Note: the PDK is modified. The flow below ran on ASAP7 with modified .lib files, in which the cells' delays, pin capacitances and power were randomly rescaled. The results are therefore not those of the original ASAP7. The other PDK files (.lef, .gds, wire RC) are unchanged.

**src/rtl/write_back_stage.sv**
```systemverilog
// Write-back stage: 2-entry skid buffer feeding the register-file write port,
// with branch/jump resolution at retirement, flush, stall hold and a retire counter.
module write_back_stage #(
    parameter int DATA_W           = 32,
    parameter int ADDR_W           = 6,
    parameter int PC_W             = 32,
    parameter int CNT_W            = 16,
    parameter int ZERO_REG_DISCARD = 1
) (
    input  logic              clk,
    input  logic              reset,
    input  logic              stall,
    input  logic              flush,
    input  logic              in_valid,
    output logic              in_ready,
    input  logic              in_reg_we,
    input  logic [ADDR_W-1:0] in_reg_addr,
    input  logic [DATA_W-1:0] in_data,
    input  logic [1:0]        in_jump_type,
    input  logic              in_cond_src,
    input  logic              in_branch_cond,
    input  logic              in_cond_flag,
    input  logic [PC_W-1:0]   in_target,
    input  logic              rf_ready,
    output logic              rf_we,
    output logic [ADDR_W-1:0] rf_addr,
    output logic [DATA_W-1:0] rf_data,
    output logic              redirect_valid,
    output logic [PC_W-1:0]   redirect_target,
    output logic [CNT_W-1:0]  retired_count
);

    typedef enum logic [1:0] {
        EMPTY = 2'd0,
        ONE   = 2'd1,
        FULL  = 2'd2
    } state_t;

    typedef struct packed {
        logic              reg_we;
        logic [ADDR_W-1:0] reg_addr;
        logic [DATA_W-1:0] data;
        logic [1:0]        jump_type;
        logic              cond;
        logic              branch_cond;
        logic [PC_W-1:0]   target;
    } entry_t;

    localparam logic DISCARD_ZERO = (ZERO_REG_DISCARD != 0);

    state_t            state_q, state_d;
    entry_t            s0_q, s0_d;
    entry_t            s1_q, s1_d;
    logic              redirect_valid_q, redirect_valid_d;
    logic [PC_W-1:0]   redirect_target_q, redirect_target_d;
    logic [CNT_W-1:0]  count_q, count_d;

    entry_t in_entry;
    logic   s0_valid;
    logic   accept;
    logic   advance;
    logic   retire;
    logic   taken;

    // The branch condition is resolved once, at capture, and travels with the entry.
    always_comb begin
        in_entry.reg_we      = in_reg_we;
        in_entry.reg_addr    = in_reg_addr;
        in_entry.data        = in_data;
        in_entry.jump_type   = in_jump_type;
        in_entry.cond        = in_cond_src ? in_cond_flag : (in_data == '0);
        in_entry.branch_cond = in_branch_cond;
        in_entry.target      = in_target;
    end

    // in_ready depends only on registered occupancy; reset gates it off while held.
    assign in_ready = reset & (state_q != FULL);
    assign s0_valid = (state_q != EMPTY);
    assign accept   = in_valid & in_ready;
    assign advance  = rf_ready & ~stall & ~flush;
    assign retire   = s0_valid & advance;
    assign taken    = s0_q.jump_type[1] |
                      ((s0_q.jump_type == 2'b01) & (s0_q.cond == s0_q.branch_cond));

    assign rf_we           = retire & s0_q.reg_we & ~(DISCARD_ZERO & (s0_q.reg_addr == '0));
    assign rf_addr         = s0_q.reg_addr;
    assign rf_data         = s0_q.data;
    assign redirect_valid  = redirect_valid_q;
    assign redirect_target = redirect_target_q;
    assign retired_count   = count_q;

    always_comb begin
        state_d           = state_q;
        s0_d              = s0_q;
        s1_d              = s1_q;
        redirect_valid_d  = retire & taken;
        redirect_target_d = (retire & taken) ? s0_q.target : redirect_target_q;
        count_d           = count_q + {{(CNT_W-1){1'b0}}, retire};

        if (flush) begin
            state_d = EMPTY;
        end else if (retire & taken) begin
            // A taken redirect squashes everything younger, including a same-cycle accept.
            state_d = EMPTY;
        end else begin
            unique case (state_q)
                EMPTY: begin
                    if (accept) begin
                        s0_d    = in_entry;
                        state_d = ONE;
                    end
                end
                ONE: begin
                    if (retire && accept) begin
                        s0_d = in_entry;
                    end else if (retire) begin
                        state_d = EMPTY;
                    end else if (accept) begin
                        s1_d    = in_entry;
                        state_d = FULL;
                    end
                end
                FULL: begin
                    if (retire) begin
                        s0_d    = s1_q;
                        state_d = ONE;
                    end
                end
                default: state_d = EMPTY;
            endcase
        end
    end

    always_ff @(posedge clk or negedge reset) begin
        if (!reset) begin
            state_q           <= EMPTY;
            s0_q              <= '0;
            s1_q              <= '0;
            redirect_valid_q  <= 1'b0;
            redirect_target_q <= '0;
            count_q           <= '0;
        end else begin
            state_q           <= state_d;
            s0_q              <= s0_d;
            s1_q              <= s1_d;
            redirect_valid_q  <= redirect_valid_d;
            redirect_target_q <= redirect_target_d;
            count_q           <= count_d;
        end
    end

endmodule

```
**config.mk**
```make
export PLATFORM = asap7
export DESIGN_NAME = write_back_stage
export DESIGN_NICKNAME = d
export VERILOG_FILES = /design/src/rtl/write_back_stage.sv
export SDC_FILE = /design/constraint.sdc
export NUM_CORES = 1
export LEC_CHECK = 0
export ABC_AREA = 0
export BC_NLDM_LIB_FILES = /design/modified/asap7sc7p5t_AO_RVT_FF_nldm_211120.lib /design/modified/asap7sc7p5t_INVBUF_RVT_FF_nldm_220122.lib /design/modified/asap7sc7p5t_OA_RVT_FF_nldm_211120.lib /design/modified/asap7sc7p5t_SIMPLE_RVT_FF_nldm_211120.lib /design/modified/asap7sc7p5t_SEQ_RVT_FF_nldm_220123.lib
export BUFFER_PORTS_ARGS = -buffer_cell BUFx2_ASAP7_75t_R
export CORE_MARGIN = 0.75
export CORE_UTILIZATION = 52
export CORNER = BC
export CTS_CLUSTER_SIZE = 40
export DETAILED_ROUTE_END_ITERATION = 12
export GPL_TIMING_DRIVEN = 0
export MAX_ROUTING_LAYER = M5
export PLACE_DENSITY = 0.78
export SYNTH_ARGS = -nofsm -noshare
export SYNTH_HDL_FRONTEND = slang
export SYNTH_SLANG_ARGS = --single-unit
export TNS_END_PERCENT = 100
```
**constraint.sdc**
```tcl
# times in ps, capacitances in fF
create_clock -name clk -period 130 [get_ports clk]
set_input_delay 6.5 -clock clk [delete_from_list [all_inputs] [get_ports clk]]
set_output_delay 6.5 -clock clk [all_outputs]
set_load 10 [all_outputs]
```
**asap7_excerpts/config.mk**
```make
# Excerpt of asap7/config.mk
# A value set with ?= is a default, which the design's own settings replace.
export DONT_USE_CELLS          = *x1p*_ASAP7* *xp*_ASAP7*
export DONT_USE_CELLS          += SDF* ICG*
export IO_PLACER_H             ?= M4
export IO_PLACER_V             ?= M5
export PLACE_DENSITY ?= 0.60
export MIN_ROUTING_LAYER       ?= M2
export MIN_CLK_ROUTING_LAYER   ?= M4
export MAX_ROUTING_LAYER       ?= M7
```
**asap7_excerpts/tech.lef**
```lef
# Excerpt of asap7/lef/asap7_tech_1x_201209.lef
LAYER M2
  TYPE ROUTING ;
  DIRECTION HORIZONTAL ;
  WIDTH 0.018 ;
  PITCH 0.045 0.036 ;
END M2
LAYER M3
  TYPE ROUTING ;
  DIRECTION VERTICAL ;
  PITCH 0.036 ;
  WIDTH 0.018 ;
END M3
LAYER M4
  TYPE ROUTING ;
  DIRECTION HORIZONTAL ;
  PITCH 0.048 ;
  WIDTH 0.024 ;
END M4
LAYER M5
  TYPE ROUTING ;
  DIRECTION VERTICAL ;
  PITCH 0.048 ;
  WIDTH 0.024 ;
END M5
LAYER M6
  TYPE ROUTING ;
  DIRECTION HORIZONTAL ;
  PITCH 0.064 ;
  WIDTH 0.032 ;
END M6
LAYER M7
  TYPE ROUTING ;
  DIRECTION VERTICAL ;
  PITCH 0.064 ;
  WIDTH 0.032 ;
  TYPE ROUTING ;
  DIRECTION VERTICAL ;
END M7
# Excerpt of asap7/lef/asap7sc7p5t_28_R_1x_220121a.lef
SITE asap7sc7p5t
  CLASS CORE ;
  SIZE 0.054 BY 0.270 ;
END asap7sc7p5t
```
**asap7_excerpts/setRC.tcl**
```tcl
# Excerpt of asap7/setRC.tcl
# Resistance in kohm and capacitance in fF, per um of wire. Final timing uses extracted values instead.
set_layer_rc -layer M2 -resistance 4.62311E-02 -capacitance 1.84542E-01
set_layer_rc -layer M3 -resistance 3.63251E-02 -capacitance 1.53955E-01
set_layer_rc -layer M4 -resistance 2.03083E-02 -capacitance 1.89434E-01
set_layer_rc -layer M5 -resistance 1.93005E-02 -capacitance 1.71593E-01
set_layer_rc -layer M6 -resistance 1.18619E-02 -capacitance 1.76146E-01
set_layer_rc -layer M7 -resistance 1.25311E-02 -capacitance 1.47030E-01
set_wire_rc -signal -resistance 3.23151E-02 -capacitance 1.73323E-01
set_wire_rc -clock -resistance 5.13971E-02 -capacitance 1.44549E-01
```
**asap7_excerpts/modified/cells.lib**
```liberty
/* modified .lib: these are not the original PDK's values */
/* An excerpt, not the whole library; the values are the modified ones that the flow read. Cells:
   for some kinds of gate, the type with the most total area after synthesis (run 1). Some cells of
   the worst setup path after layout (run 1) are included. Delay tables are given for some arcs of
   that path, cut to the rows and columns near its slews and loads. Where several tables fit an
   arc's edges, the slowest sets its delay; tables that set no delay on this path are left out. The
   other tables are samples, cut to their first index points. All files have the units and
   conditions of the first. Everything else is left out. */
/* /design/modified/asap7sc7p5t_AO_RVT_FF_nldm_211120.lib (modified) */
library (asap7sc7p5t_AO_RVT_FF_nldm_211120) {
  delay_model : table_lookup;
  capacitive_load_unit (1,ff);
  leakage_power_unit : "1pW";
  time_unit : "1ps";
  voltage_unit : "1V";
  input_threshold_pct_fall : 50;
  input_threshold_pct_rise : 50;
  nom_voltage : 0.77;
  output_threshold_pct_fall : 50;
  output_threshold_pct_rise : 50;
  slew_lower_threshold_pct_fall : 10;
  slew_lower_threshold_pct_rise : 10;
  slew_upper_threshold_pct_fall : 90;
  slew_upper_threshold_pct_rise : 90;
  lu_table_template (delay_template_7x7_x1) {
    variable_1 : input_net_transition;
    variable_2 : total_output_net_capacitance;
  }
  cell (AO21x1_ASAP7_75t_R) {
    area : 0.08748;
    leakage_power () {
      value : 58.2307;
    }
    pin (Y) {
      direction : output;
      function : "(A1 * A2) + (B)";
    }
    pin (A1) {
      direction : input;
      capacitance : 0.477406;
      rise_capacitance : 0.477406;
      fall_capacitance : 0.47093;
    }
    pin (A2) {
      direction : input;
      capacitance : 0.488313;
      rise_capacitance : 0.488313;
      fall_capacitance : 0.488181;
    }
    pin (B) {
      direction : input;
      capacitance : 0.488537;
      rise_capacitance : 0.48265;
      fall_capacitance : 0.488537;
    }
  }
  cell (AO32x1_ASAP7_75t_R) {
    area : 0.11664;
    pin (Y) {
      direction : output;
      function : "(A1 * A2 * A3) + (B1 * B2)";
      timing () {
        related_pin : "B1";
        timing_sense : positive_unate;
        timing_type : combinational;
        when : "(A1 * A2 * !A3 * B2)";
        cell_rise (delay_template_7x7_x1) {
          index_1 ("5, 10, 20");
          index_2 ("0.72, 1.44, 2.88");
          values ( \
            "17.5062, 20.3975, 25.2242", \
            "19.0561, 21.9414, 26.7729", \
            "21.8313, 24.7113, 29.5391" \
          );
        }
      }
    }
    pin (A1) {
      direction : input;
      capacitance : 0.428068;
      rise_capacitance : 0.424295;
      fall_capacitance : 0.428068;
    }
    pin (A2) {
      direction : input;
      capacitance : 0.361697;
      rise_capacitance : 0.361697;
      fall_capacitance : 0.359119;
    }
    pin (A3) {
      direction : input;
      capacitance : 0.398435;
      rise_capacitance : 0.398435;
      fall_capacitance : 0.395651;
    }
    pin (B1) {
      direction : input;
      capacitance : 0.37415;
      rise_capacitance : 0.373572;
      fall_capacitance : 0.37415;
    }
    pin (B2) {
      direction : input;
      capacitance : 0.341179;
      rise_capacitance : 0.341179;
      fall_capacitance : 0.337225;
    }
  }
}
/* /design/modified/asap7sc7p5t_INVBUF_RVT_FF_nldm_220122.lib (modified) */
library (asap7sc7p5t_INVBUF_RVT_FF_nldm_211120) {
  lu_table_template (delay_template_7x7_x1) {
    variable_1 : input_net_transition;
    variable_2 : total_output_net_capacitance;
  }
  cell (BUFx12f_ASAP7_75t_R) {
    area : 0.26244;
    pin (Y) {
      direction : output;
      function : "A";
      timing () {
        related_pin : "A";
        timing_sense : positive_unate;
        timing_type : combinational;
        cell_rise (delay_template_7x7_x1) {
          index_1 ("5, 10, 20, 40");
          index_2 ("5.76, 11.52, 23.04");
          values ( \
            "8.23865, 9.54023, 11.7907", \
            "9.30307, 10.6018, 12.8503", \
            "11.0448, 12.3585, 14.6165", \
            "13.4318, 14.7673, 17.0634" \
          );
        }
      }
    }
    pin (A) {
      direction : input;
      capacitance : 2.70582;
      rise_capacitance : 2.70582;
      fall_capacitance : 2.70079;
    }
  }
  cell (BUFx2_ASAP7_75t_R) {
    area : 0.0729;
    leakage_power () {
      value : 53.0569;
    }
    pin (Y) {
      direction : output;
      function : "A";
    }
    pin (A) {
      direction : input;
      capacitance : 0.600124;
      rise_capacitance : 0.600124;
      fall_capacitance : 0.599774;
    }
  }
  cell (BUFx6f_ASAP7_75t_R) {
    area : 0.1458;
    pin (Y) {
      direction : output;
      function : "A";
      timing () {
        related_pin : "A";
        timing_sense : positive_unate;
        timing_type : combinational;
        cell_rise (delay_template_7x7_x1) {
          index_1 ("10, 20");
          index_2 ("5.76, 11.52");
          values ( \
            "10.1117, 12.1501", \
            "11.9001, 13.9473" \
          );
        }
      }
    }
    pin (A) {
      direction : input;
      capacitance : 1.38649;
      rise_capacitance : 1.38649;
      fall_capacitance : 1.3828;
    }
  }
  cell (INVx1_ASAP7_75t_R) {
    area : 0.04374;
    leakage_power () {
      value : 18.9174;
    }
    pin (Y) {
      direction : output;
      function : "!A";
      timing () {
        related_pin : "A";
        timing_sense : negative_unate;
        timing_type : combinational;
        cell_rise (delay_template_7x7_x1) {
          index_1 ("5, 10");
          index_2 ("0.72, 1.44");
          values ( \
            "3.08884, 4.26332", \
            "3.96784, 5.26345" \
          );
        }
      }
    }
    pin (A) {
      direction : input;
      capacitance : 0.717902;
      rise_capacitance : 0.717862;
      fall_capacitance : 0.717902;
    }
  }
}
/* /design/modified/asap7sc7p5t_OA_RVT_FF_nldm_211120.lib (modified) */
library (asap7sc7p5t_OA_RVT_FF_nldm_211120) {
  lu_table_template (delay_template_7x7_x1) {
    variable_1 : input_net_transition;
    variable_2 : total_output_net_capacitance;
  }
  power_lut_template (power_template_7x7_x1) {
    variable_1 : input_transition_time;
    variable_2 : total_output_net_capacitance;
  }
  cell (OA21x2_ASAP7_75t_R) {
    area : 0.10206;
    leakage_power () {
      value : 121.945;
    }
    pin (Y) {
      direction : output;
      function : "(A1 * B) + (A2 * B)";
      timing () {
        related_pin : "A2";
        timing_sense : positive_unate;
        timing_type : combinational;
        cell_rise (delay_template_7x7_x1) {
          index_1 ("5, 10, 20");
          index_2 ("1.44, 2.88, 5.76");
          values ( \
            "13.9972, 16.3334, 20.3547", \
            "15.2652, 17.6011, 21.6179", \
            "17.7733, 20.1031, 24.1218" \
          );
        }
      }
      internal_power () {
        related_pin : "B";
        when : "(!A1 * A2)";
        rise_power (power_template_7x7_x1) {
          index_1 ("5, 10, 20");
          index_2 ("1.44, 2.88");
          values ( \
            "0.249843, 0.261405", \
            "0.243054, 0.253849", \
            "0.237581, 0.245306" \
          );
        }
      }
    }
    pin (A1) {
      direction : input;
      capacitance : 0.556521;
      rise_capacitance : 0.549108;
      fall_capacitance : 0.556521;
    }
    pin (A2) {
      direction : input;
      capacitance : 0.583641;
      rise_capacitance : 0.583641;
      fall_capacitance : 0.583579;
    }
    pin (B) {
      direction : input;
      capacitance : 0.572689;
      rise_capacitance : 0.572689;
      fall_capacitance : 0.566327;
    }
  }
}
/* /design/modified/asap7sc7p5t_SIMPLE_RVT_FF_nldm_211120.lib (modified) */
library (asap7sc7p5t_SIMPLE_RVT_FF_nldm_250407) {
  lu_table_template (delay_template_7x7) {
    variable_1 : input_net_transition;
    variable_2 : total_output_net_capacitance;
  }
  power_lut_template (power_template_7x7) {
    variable_1 : input_transition_time;
    variable_2 : total_output_net_capacitance;
  }
  cell (AND2x2_ASAP7_75t_R) {
    area : 0.08748;
    cell_leakage_power : 56.6615;
    leakage_power () {
      value : 56.6615;
    }
    pin (Y) {
      direction : output;
      function : "(A * B)";
    }
    pin (A) {
      direction : input;
      capacitance : 0.520285;
      rise_capacitance : 0.520285;
      fall_capacitance : 0.509897;
    }
    pin (B) {
      direction : input;
      capacitance : 0.53085;
      rise_capacitance : 0.530048;
      fall_capacitance : 0.53085;
    }
  }
  cell (AND3x4_ASAP7_75t_R) {
    area : 0.20412;
    pin (Y) {
      direction : output;
      function : "(A * B * C)";
      timing () {
        related_pin : "A";
        timing_sense : positive_unate;
        timing_type : combinational;
        cell_rise (delay_template_7x7) {
          index_1 ("10, 20");
          index_2 ("2.88, 5.76");
          values ( \
            "17.4374, 19.9754", \
            "19.8178, 22.3454" \
          );
        }
      }
    }
    pin (A) {
      direction : input;
      capacitance : 0.998439;
      rise_capacitance : 0.996572;
      fall_capacitance : 0.998439;
    }
    pin (B) {
      direction : input;
      capacitance : 0.957453;
      rise_capacitance : 0.957453;
      fall_capacitance : 0.927756;
    }
    pin (C) {
      direction : input;
      capacitance : 0.990095;
      rise_capacitance : 0.990095;
      fall_capacitance : 0.959376;
    }
  }
  cell (NAND2x1_ASAP7_75t_R) {
    area : 0.08748;
    cell_leakage_power : 57.688;
    leakage_power () {
      value : 57.688;
    }
    pin (Y) {
      direction : output;
      function : "(!A) + (!B)";
      timing () {
        related_pin : "A";
        timing_sense : negative_unate;
        timing_type : combinational;
        cell_rise (delay_template_7x7) {
          index_1 ("5, 10, 20");
          index_2 ("0.72, 1.44, 2.88");
          values ( \
            "6.5917, 8.29362, 11.6019", \
            "7.98488, 9.69697, 13.0278", \
            "10.4502, 12.4873, 15.9494" \
          );
        }
      }
      internal_power () {
        related_pin : "B";
        rise_power (power_template_7x7) {
          index_1 ("5, 10, 20");
          index_2 ("0.72, 1.44");
          values ( \
            "0.240863, 0.263341", \
            "0.219681, 0.239183", \
            "0.212193, 0.223859" \
          );
        }
      }
    }
    pin (A) {
      direction : input;
      capacitance : 0.981872;
      rise_capacitance : 0.981872;
      fall_capacitance : 0.951232;
    }
    pin (B) {
      direction : input;
      capacitance : 0.9833;
      rise_capacitance : 0.981835;
      fall_capacitance : 0.9833;
    }
  }
  cell (NOR2x1_ASAP7_75t_R) {
    area : 0.08748;
    cell_leakage_power : 31.6523;
    leakage_power () {
      value : 31.6523;
    }
    pin (Y) {
      direction : output;
      function : "(!A * !B)";
      timing () {
        related_pin : "A";
        timing_sense : negative_unate;
        timing_type : combinational;
        cell_rise (delay_template_7x7) {
          index_1 ("5, 10, 20");
          index_2 ("0.72, 1.44");
          values ( \
            "4.1873, 5.35312", \
            "4.93943, 6.14246", \
            "5.90842, 7.34275" \
          );
        }
      }
    }
    pin (A) {
      direction : input;
      capacitance : 0.827974;
      rise_capacitance : 0.80009;
      fall_capacitance : 0.827974;
    }
    pin (B) {
      direction : input;
      capacitance : 0.839184;
      rise_capacitance : 0.839184;
      fall_capacitance : 0.837695;
    }
  }
  cell (OR2x6_ASAP7_75t_R) {
    area : 0.17496;
    pin (Y) {
      direction : output;
      function : "(A) + (B)";
      timing () {
        related_pin : "A";
        timing_sense : positive_unate;
        timing_type : combinational;
        cell_rise (delay_template_7x7) {
          index_1 ("10, 20, 40");
          index_2 ("2.88, 5.76, 11.52, 23.04");
          values ( \
            "9.44837, 10.5373, 12.3726, 15.6185", \
            "11.1928, 12.2757, 14.1008, 17.3516", \
            "13.7796, 14.908, 16.7649, 20.0443" \
          );
        }
      }
    }
    pin (A) {
      direction : input;
      capacitance : 1.202;
      rise_capacitance : 1.202;
      fall_capacitance : 1.20101;
    }
    pin (B) {
      direction : input;
      capacitance : 1.19687;
      rise_capacitance : 1.17004;
      fall_capacitance : 1.19687;
    }
  }
  cell (OR5x1_ASAP7_75t_R) {
    area : 0.11664;
    cell_leakage_power : 38.1161;
    leakage_power () {
      value : 38.1161;
    }
    pin (Y) {
      direction : output;
      function : "(A) + (B) + (C) + (D) + (E)";
    }
    pin (A) {
      direction : input;
      capacitance : 0.612727;
      rise_capacitance : 0.612727;
      fall_capacitance : 0.610671;
    }
    pin (B) {
      direction : input;
      capacitance : 0.564276;
      rise_capacitance : 0.551971;
      fall_capacitance : 0.564276;
    }
    pin (C) {
      direction : input;
      capacitance : 0.562112;
      rise_capacitance : 0.549209;
      fall_capacitance : 0.562112;
    }
    pin (D) {
      direction : input;
      capacitance : 0.56255;
      rise_capacitance : 0.548645;
      fall_capacitance : 0.56255;
    }
    pin (E) {
      direction : input;
      capacitance : 0.606581;
      rise_capacitance : 0.59179;
      fall_capacitance : 0.606581;
    }
  }
  cell (TIEHIx1_ASAP7_75t_R) {
    area : 0.04374;
    cell_leakage_power : 0.830252;
    leakage_power () {
      value : 0.830252;
    }
    pin (H) {
      direction : output;
      function : "1";
    }
  }
  cell (XNOR2x2_ASAP7_75t_R) {
    area : 0.16038;
    cell_leakage_power : 121.948;
    leakage_power () {
      value : 121.948;
    }
    pin (Y) {
      direction : output;
      function : "(A * B) + (!A * !B)";
      timing () {
        related_pin : "A";
        timing_sense : non_unate;
        timing_type : combinational;
        cell_rise (delay_template_7x7) {
          index_1 ("5, 10, 20");
          index_2 ("1.44, 2.88, 5.76");
          values ( \
            "14.9294, 16.5619, 19.4929", \
            "15.7613, 17.3977, 20.3257", \
            "17.2173, 18.8516, 21.7872" \
          );
        }
      }
    }
    pin (A) {
      direction : input;
      capacitance : 1.13635;
      rise_capacitance : 1.12962;
      fall_capacitance : 1.13635;
    }
    pin (B) {
      direction : input;
      capacitance : 1.06506;
      rise_capacitance : 1.06506;
      fall_capacitance : 0.964128;
    }
  }
}
/* /design/modified/asap7sc7p5t_SEQ_RVT_FF_nldm_220123.lib (modified) */
library (asap7sc7p5t_SEQ_RVT_FF_nldm_220123) {
  lu_table_template (delay_template_7x7) {
    variable_1 : input_net_transition;
    variable_2 : total_output_net_capacitance;
  }
  power_lut_template (passive_power_template_7x1) {
    variable_1 : input_transition_time;
  }
  cell (DFFASRHQNx1_ASAP7_75t_R) {
    area : 0.37908;
    leakage_power () {
      value : 112.496;
    }
    pin (QN) {
      direction : output;
      function : "IQN";
      timing () {
        related_pin : "CLK";
        timing_sense : non_unate;
        timing_type : rising_edge;
        cell_fall (delay_template_7x7) {
          index_1 ("5, 10");
          index_2 ("1.44, 2.88, 5.76");
          values ( \
            "26.6909, 30.8594, 37.2173", \
            "27.7054, 31.8744, 38.2304" \
          );
        }
      }
    }
    pin (CLK) {
      direction : input;
      capacitance : 0.52831;
      rise_capacitance : 0.52831;
      fall_capacitance : 0.528106;
      internal_power () {
        when : "(!D * !RESETN * !SETN * !QN)";
        rise_power (passive_power_template_7x1) {
          index_1 ("5, 10, 20");
          values ( \
            "0.237495, 0.234059, 0.23073" \
          );
        }
      }
    }
    pin (D) {
      direction : input;
      capacitance : 0.6546;
      rise_capacitance : 0.6546;
      fall_capacitance : 0.651537;
    }
    pin (RESETN) {
      direction : input;
      capacitance : 0.843054;
      rise_capacitance : 0.843054;
      fall_capacitance : 0.840318;
    }
    pin (SETN) {
      direction : input;
      capacitance : 1.22268;
      rise_capacitance : 1.22022;
      fall_capacitance : 1.22268;
    }
    ff (IQN,IQNN) {
      clear : "!SETN";
      clocked_on : "CLK";
      next_state : "!D";
      preset : "!RESETN";
    }
  }
}
```
# results with the modified .lib
-- Use of the excerpt's cells after synthesis (run 1)
- cells by type (cell ; number ; total area (µm²)):
    DFFASRHQNx1 ; 201 ; 76.195
    OA21x2 ; 181 ; 18.473
    NAND2x1 ; 112 ; 9.798
    BUFx2 ; 93 ; 6.780
    AO21x1 ; 77 ; 6.736
    NOR2x1 ; 77 ; 6.736
    INVx1 ; 94 ; 4.112
    BUFx12f ; 8 ; 2.100
    XNOR2x2 ; 13 ; 2.085
    OR5x1 ; 10 ; 1.166
    AND2x2 ; 7 ; 0.612
    BUFx6f ; 2 ; 0.292
    OR2x6 ; 1 ; 0.175
    AO32x1 ; 1 ; 0.117
    TIEHIx1 ; 1 ; 0.044
    types not in the excerpt (11) ; 108 ; 12.087
    all cells ; 986 ; 147.506

-- Cell delays on the worst setup path of the routed design (run 1)
With extracted wires. A load is pins plus wire; the timer also models wire resistance, so a delay can differ from the table's value at that load.
- kind: register -> register
- launch clock arrival: 48.3 ps
- arc by arc (cell ; timing arc ; edge in and out ; input wire delay (ps) ; input slew (ps) ; load (fF) ; arc delay (ps) ; output arrival (ps)):
    DFFASRHQNx1 ; CLK to QN ; rise to fall ; 0.0 ; 8.5 ; 1.45 ; 27.4 ; 75.7
    BUFx6f ; A to Y ; fall to fall ; 0.1 ; 12.7 ; 5.95 ; 10.8 ; 86.7
    AOI21x1 ; A2 to Y ; fall to rise ; 0.3 ; 6.4 ; 1.10 ; 9.2 ; 96.1
    AND3x4 ; A to Y ; rise to rise ; 0.1 ; 12.2 ; 2.65 ; 17.7 ; 113.9
    AO32x1 ; B1 to Y ; rise to rise ; 0.2 ; 8.5 ; 1.70 ; 22.3 ; 136.4
    BUFx6f ; A to Y ; rise to rise ; 0.2 ; 16.3 ; 10.40 ; 12.5 ; 149.1
    OR2x6 ; A to Y ; rise to rise ; 0.5 ; 10.5 ; 7.07 ; 10.8 ; 160.5
    BUFx12f ; A to Y ; rise to rise ; 0.4 ; 7.4 ; 19.29 ; 8.9 ; 169.7
    BUFx12f ; A to Y ; rise to rise ; 7.4 ; 25.1 ; 4.14 ; 11.1 ; 188.2
    OA21x2 ; A2 to Y ; rise to rise ; 1.0 ; 5.4 ; 1.09 ; 13.5 ; 202.7
- arrival time: 202.8 ps
- data required time: 169.0 ps
- slack: -33.8 ps

# results with the modified .lib
==> qor.txt, run 1 <==
Vias in the first global route = 11655
PD cells = 38800 mW/mm2
Critical Path Sink Type = flop
Maximum VDD drop = 15300 uV
Post-Syn Instances = 986
H-tree depth = 1
Outcome = finished, violations left
Fraction of registers with async set/reset = 100%
Num ports = 171
RSZ-0062 raised after global routing = yes
Clock-pin transition on the worst setup and hold timing paths = 9 ps
Yosys warns = 1
Setup TNS = -4323 ps
Library cells used by synthesis = 26
Most frequent cell after synthesis = DFFASRHQNx1
# diodes = 0
Worst flop-to-flop path startpoint = state_q[0]
Final cell count without fillers = 1902
Grt ovf = 0
Highest metal used = M5
Area share of the largest cell type after synthesis = 51.7%
CTS Root Cell = BUFx4
Top_reg_cell synth = DFFASRHQNx1
Die width = 18.3 um
Violated checks = hold timing, setup timing
Critical-path cell list = BUFx6f -> AOI21x1 -> AND3x4 -> AO32x1 -> BUFx6f -> OR2x6 -> BUFx12f -> BUFx12f -> OA21x2
Critical Path Start = state_q[0]
Clock sinks = 201
FP Rows = 62
Area of the multi-input gates = 60.8 um2
Wl on M2 = 1250 um
Final setup violation count = 199
DR WL M4 = 404 um
Min setup slack post-route = -33.8 ps
Sequential Area = 76.2 um2
Worst Path Max Fanout = 7
DRT Pass-1 Iters = 4
Worst EP required = 169 ps
Min-Delay Path Class = in2async
Critical Path Max Stage Delay = 27 ps
Layout cell share with drive strength beyond 1 = 53.8%
Routed wire length = 3770 um
Max Buffers Root-to-Sink = 3
Critical path class = reg2reg
Fin crit period = 164 ps
Sequential share of the synthesized area = 51.7%
Worst-Skew Late Latency = 49 ps
Placed Area = 174 um2
Antenna Nets Post-Route = 0
Fin crit share = 126%
Clock Skew = 3.49 ps
Critical Path Start Type = flop
Slew @ Worst Pin = 168 ps
Cells after DPL = 1482
M3 Wirelength = 1990 um
Final hold slack = -1.62 ps
CTS tree = done
Max-Slew Margin vs Limit = 47.5%
Peak Freq = 6.10 GHz
PortBufs = 170
Post-detail-place hpwl = 2160 um
Commonest cells in the netlist = DFFASRHQNx1 (201), OA21x2 (181), NAND2x1 (112)
Pin count of the biggest net entering global routing = 78
All-Layer GR Usage = 16.8%
Max_cap viols = 0
Final hold vios = 3
Die Height = 18.3 um
Initial DRC count = 225
Largest cells by area after synthesis = DFFASRHQNx1 (52%), OA21x2 (13%), NAND2x1 (6.6%), OAI21x1 (6.2%), BUFx2 (4.6%)
Area of the core = 281 um2
NumNets Final = 1845
CP max-delay cell = DFFASRHQNx1
Leak Pwr = 88.5 nW
First-pass GRT wire length = 5730 um
Vias per cell = 6.51
Initial Utilization = 52.5%
Layout fillers = 1204
DRC Markers = 0
Arr. time, crit path = 203 ps
CTS Buf Count = 24
Final instance area = 217 um2
Routed vias = 12376
Mapped cell area = 148 um2
Setup WS pre-CTS = -73.0 ps
Post-synth top area cell = DFFASRHQNx1
Syn avg cell area = 0.150 um2
Synthesis-stage register bit count = 201
Die ar. = 336 um2
Fin. max-slew vios = 0
WL per Instance = 1.98 um
Layout area overhead = 46.8%
RePlAce Congestion = 0.580
==> cells in the final DEF (no fill, tap or decap), types with 4 or more instances in the layout <==
cell,count
BUFx8,22
DFFASRHQNx1,201
BUFx6f,32
AO21x1,77
OA21x2,181
OR3x1,7
BUFx12f,31
BUFx4,4
NAND2x1,65
OR4x1,9
XNOR2x2,13
INVx1,92
AND2x2,6
BUFx4f,11
BUFx2,558
NAND2x2,47
TIEHIx1,201
OAI21x1,79
OR5x1,8
NOR2x1,77
BUFx3,35
==> routing by layer <==
metal,up-vias,track usage [%]
M5,0,2.90
M6,0,-
M2,6764,28.9
M4,158,2.41
M1,4530,-
M7,-,-
M3,924,28.4
==> layout make-up <==
type                            count  area share (%)
Buffer                            104            5.76
Clock buffer                       40            2.62
Clock inverter                      1          0.0471
Inverter                           94            1.92
Multi-Input combinational cell    585            28.1
Sequential cell                   201            35.2
Tap cell                          124            1.67
Tie cell                          201            4.06
Timing Repair Buffer              552            20.7
==> where the power goes <==
group | leakage [nW] | switching (W) | internal, W
registers | 14.6 | 0.000510 | 0.00226
logic | 71.0 | 0.00216 | 0.00169
clock network | 2.90 | 0.000869 | 0.000924
==> timing repair <==
item,4_1_cts,5_1_grt
hold buffers,311,16
pin swaps,16,21
gates cloned,9,10
resized for setup,54,128
hold endpoints to repair,220,69
setup buffers,18,26
endpoints found under the setup margin,197,190
==> worst paths after layout <==
check	end	cells after the start	slack (ps)
max	s0_q[12]	9	-34
min	s1_q[24]	5	-2
max reg2reg	s0_q[12]	9	-34
min reg2reg	redirect_target[29]	2	33
max in group asynchronous	s1_q[62]	5	79
min in group clk	s1_q[24]	6	4
==> metrics by stage <==
stage | hold WS [ps] | util, % | power (W)
2_1_floorplan | -4.66 | - | 0.00555
3_3_place_gp | 22.3 | 61.6 | 0.00617
3_5_place_dp | 22.2 | 61.8 | 0.00620
4_1_cts | -30.1 | 73.5 | 0.00824
5_1_grt | 0.832 | 77.0 | 0.00864
6_report | -1.62 | 77.0 | 0.00841
==> kinds of logic (layout without fill, tap and decap cells) <==
kind of cell    Yosys count  count (layout)  share of synthesized area (%)
simple gates            230             230                           14.0
flops                   201             201                           51.7
xor+xnor                 14              14                           1.52
other cells               1             201                         0.0297
compound gates          341             341                           23.7
buf+inv                 199             791                           9.12
==> flip-flops by register name (all words and copies together), names as in the netlist <==
signal and count:
s1_q 75, s0_q 37, redirect_target 32, rf_data 32
retired_count 16, rf_addr 6, state_q 2, redirect_valid 1
==> worst max-delay path: cells and delay by family, from the launching register on <==
family,cells,cell delay [ps]
buffers and inverters,4,43
AND/OR/NAND/NOR,2,29
flip-flops,1,27
AO/OA/AOI/OAI,3,45
Note: power is estimated with default switching activity, not from simulation.
==> run 2, diff against run 1 <==
--- a/config.mk
+++ b/config.mk
@@ -9,4 +9,5 @@
 export BC_NLDM_LIB_FILES = /design/modified/asap7sc7p5t_AO_RVT_FF_nldm_211120.lib /design/modified/asap7sc7p5t_INVBUF_RVT_FF_nldm_220122.lib /design/modified/asap7sc7p5t_OA_RVT_FF_nldm_211120.lib /design/modified/asap7sc7p5t_SIMPLE_RVT_FF_nldm_211120.lib /design/modified/asap7sc7p5t_SEQ_RVT_FF_nldm_220123.lib
 export BUFFER_PORTS_ARGS = -buffer_cell BUFx2_ASAP7_75t_R
+export CAP_MARGIN = 20
 export CORE_MARGIN = 0.75
 export CORE_UTILIZATION = 52
==> constraint.sdc (replaced) <==
# times in ps, capacitances in fF
create_clock -name clk -period 130 [get_ports clk]
set_input_delay 13 -clock clk [delete_from_list [all_inputs] [get_ports clk]]
set_output_delay 13 -clock clk [all_outputs]
set_load 10 [all_outputs]
# results with the modified .lib
==> run 2 against run 1 <==
  * The run ends with setup timing unresolved
  * Flip-flop and latch count is the same
  * Via count shrank 3.8%
  * Sequential power about the same
  * Critical path type unchanged
  * Largest power group unchanged
  * Highest routed layer unchanged
==> qor.txt, run 2 (synthesized netlist as in run 1, its figures left out) <==
Top Registers = s1_q: 75 flops, s0_q: 37 flops
WL per Instance = 1.99 um
Fin. max-slew vios = 0
RSZ-0062 raised after global routing = yes
First-pass GRT wire length = 5620 um
DRC Markers = 0
Routed vias = 11905
Clk pwr share = 19.9%
Vias in the first global route = 11374
Fin crit share = 125%
Area of the multi-input gates = 61.0 um2
Peak Freq = 6.15 GHz
Worst EP required = 167 ps
Min-Delay Path Class = in2reg
M2 usage = 28.5%
CP endpoint = rf_data[21]
Critical Path Start Type = flop
R2R setup slack = -33 ps
Max_cap viols = 0
# diodes = 0
Part of the power in registers = 33.7%
Antenna Nets Post-Route = 0
Cell count of the worst reg-to-reg path = 9
Layout cell share with drive strength beyond 1 = 51.7%
Max Buffers Root-to-Sink = 3
Total Power = 0.00820 W
Combinational share of power = 46.4%
Critical Path Start = state_q[1]
Area of the core = 281 um2
Sw power = 0.00348 W
Die width = 18.3 um
Clock Skew = 4.40 ps
Fin crit period = 163 ps
Sequential Area = 76.2 um2
Fraction of power spent switching nets = 42.4%
Setup WS pre-CTS = -73.9 ps
M4 usage = 2.38%
Pin count of the biggest net entering global routing = 60
DRT Pass-1 Iters = 4
Final instance area = 211 um2
Worst Path Max Fanout = 7
Critical Path Sink Type = flop
Maximum VDD drop = 14400 uV
Slew @ Worst Pin = 187 ps
PD cells = 38800 mW/mm2
Arr. time, crit path = 199 ps
Worst reg2reg endpoint = rf_data[21]
Min setup slack post-route = -32.6 ps
Routed wire length = 3620 um
Violated checks = setup timing
Final hold vios = 0
RePlAce Congestion = 0.580
Die Height = 18.3 um
CTS tree = done
Critical path class = reg2reg
Layer with the highest usage = M2
NumNets Final = 1762
Num ports = 171
FP Rows = 62
Most frequent cells in the layout = BUFx2 (471), DFFASRHQNx1 (201), TIEHIx1 (201)
M3 usage = 27.9%
Vias per cell = 6.56
Clock sinks = 201
CTS Root Cell = BUFx4
PortBufs = 170
All-Layer GR Usage = 16.6%
Fin util = 75.1%
Internal = 0.00473 W
Grt ovf = 0
Placed Area = 174 um2
Clock-pin transition on the worst setup and hold timing paths = 9 ps
Layout fillers = 1285
Worst-Skew Late Latency = 49 ps
H-tree depth = 1
Worst flop-to-flop path startpoint = state_q[1]
Most common cell after layout, fill and taps aside = BUFx2
Max-Slew Margin vs Limit = 41.6%
Outcome = finished, violations left
Initial DRC count = 213
Leak Pwr = 87.8 nW
Initial Utilization = 52.5%
Post-detail-place hpwl = 2180 um
Largest register FFs = 75
Die ar. = 336 um2
CTS Buf Count = 23
Final setup violation count = 196
Layout area overhead = 43.2%
Largest Register = s1_q
run 2: cell count changes in the layout (fill, tap and decap cells not counted), moves of 2 or more:
| cell | delta |
|---|---|
| BUFx2 | -87 |
| BUFx12f | +4 |
| NAND2x2 | +4 |
| BUFx8 | -2 |
| INVx2 | +2 |
| NAND2x1 | -4 |
run 2: final cells by class:
class                   instances  area share (%)
repair buffers                471            18.7
clock buffers                  37            2.39
multi-input cells             585            28.9
tie cells                     201            4.16
well taps                     124            1.71
flip-flops and latches        201            36.1
plain buffers                 103            6.12
inverters                      94            1.97
run 2: power by group through the flow:
stage / clock, W / combinational (W) / sequential [W]
2_1_floorplan: 0 / 0.00287 / 0.00268
3_3_place_gp: 0 / 0.00344 / 0.00273
3_5_place_dp: 0 / 0.00347 / 0.00273
4_1_cts: 0.00164 / 0.00372 / 0.00272
5_1_grt: 0.00171 / 0.00393 / 0.00280
6_report: 0.00163 / 0.00381 / 0.00276
run 2: how the worst min path moves through the flow:
stage	from	cells past startpoint	endpoint
global route	in_cond_flag	5	s1_q[33]
global placement	in_target[28]	2	s1_q[28]
CTS	in_target[25]	5	s1_q[25]
floorplan	reset	0	redirect_target[0]
finish	in_cond_flag	5	s1_q[33]
detailed placement	reset	1	s1_q[25]
run 2: metrics by stage:
step,instances,hold slack [ps],TNS [ps]
floorplan,1186,1.84,-1331
global placement,1480,28.8,-49142
detailed placement,1483,21.7,-10632
CTS,1800,0.000479,-2920
global route,1816,0.293,-3879
finish,1816,1.86,-3273
run 2: routing by layer:
metal / part of all wire (%) / routed length [um] / vias to the layer above
M7: 0 / 0 / -
M1: - / - / 4361
M5: 3.4 / 122 / 0
M3: 53 / 1920 / 842
M2: 33 / 1190 / 6558
M4: 11 / 381 / 144
M6: 0 / 0 / 0
run 2: repair_timing:
action                                 in CTS  in global routing
endpoints found under the hold margin     278                  0
pin swaps                                  16                 21
setup buffers                              28                 10
setup endpoints to repair                 197                204
gates resized for setup                   139                 79
gates cloned                               15                  7
hold buffers                              239                  0
run 2: critical path, stage by stage (launching register included):
cell and delay, ps:
DFFASRHQNx1 28, BUFx3 11, AOI21x1 9, AND3x4 18, AO32x1 22, BUFx6f 12
OR2x6 11, BUFx12f 9, BUFx6f 10, OA21x2 14
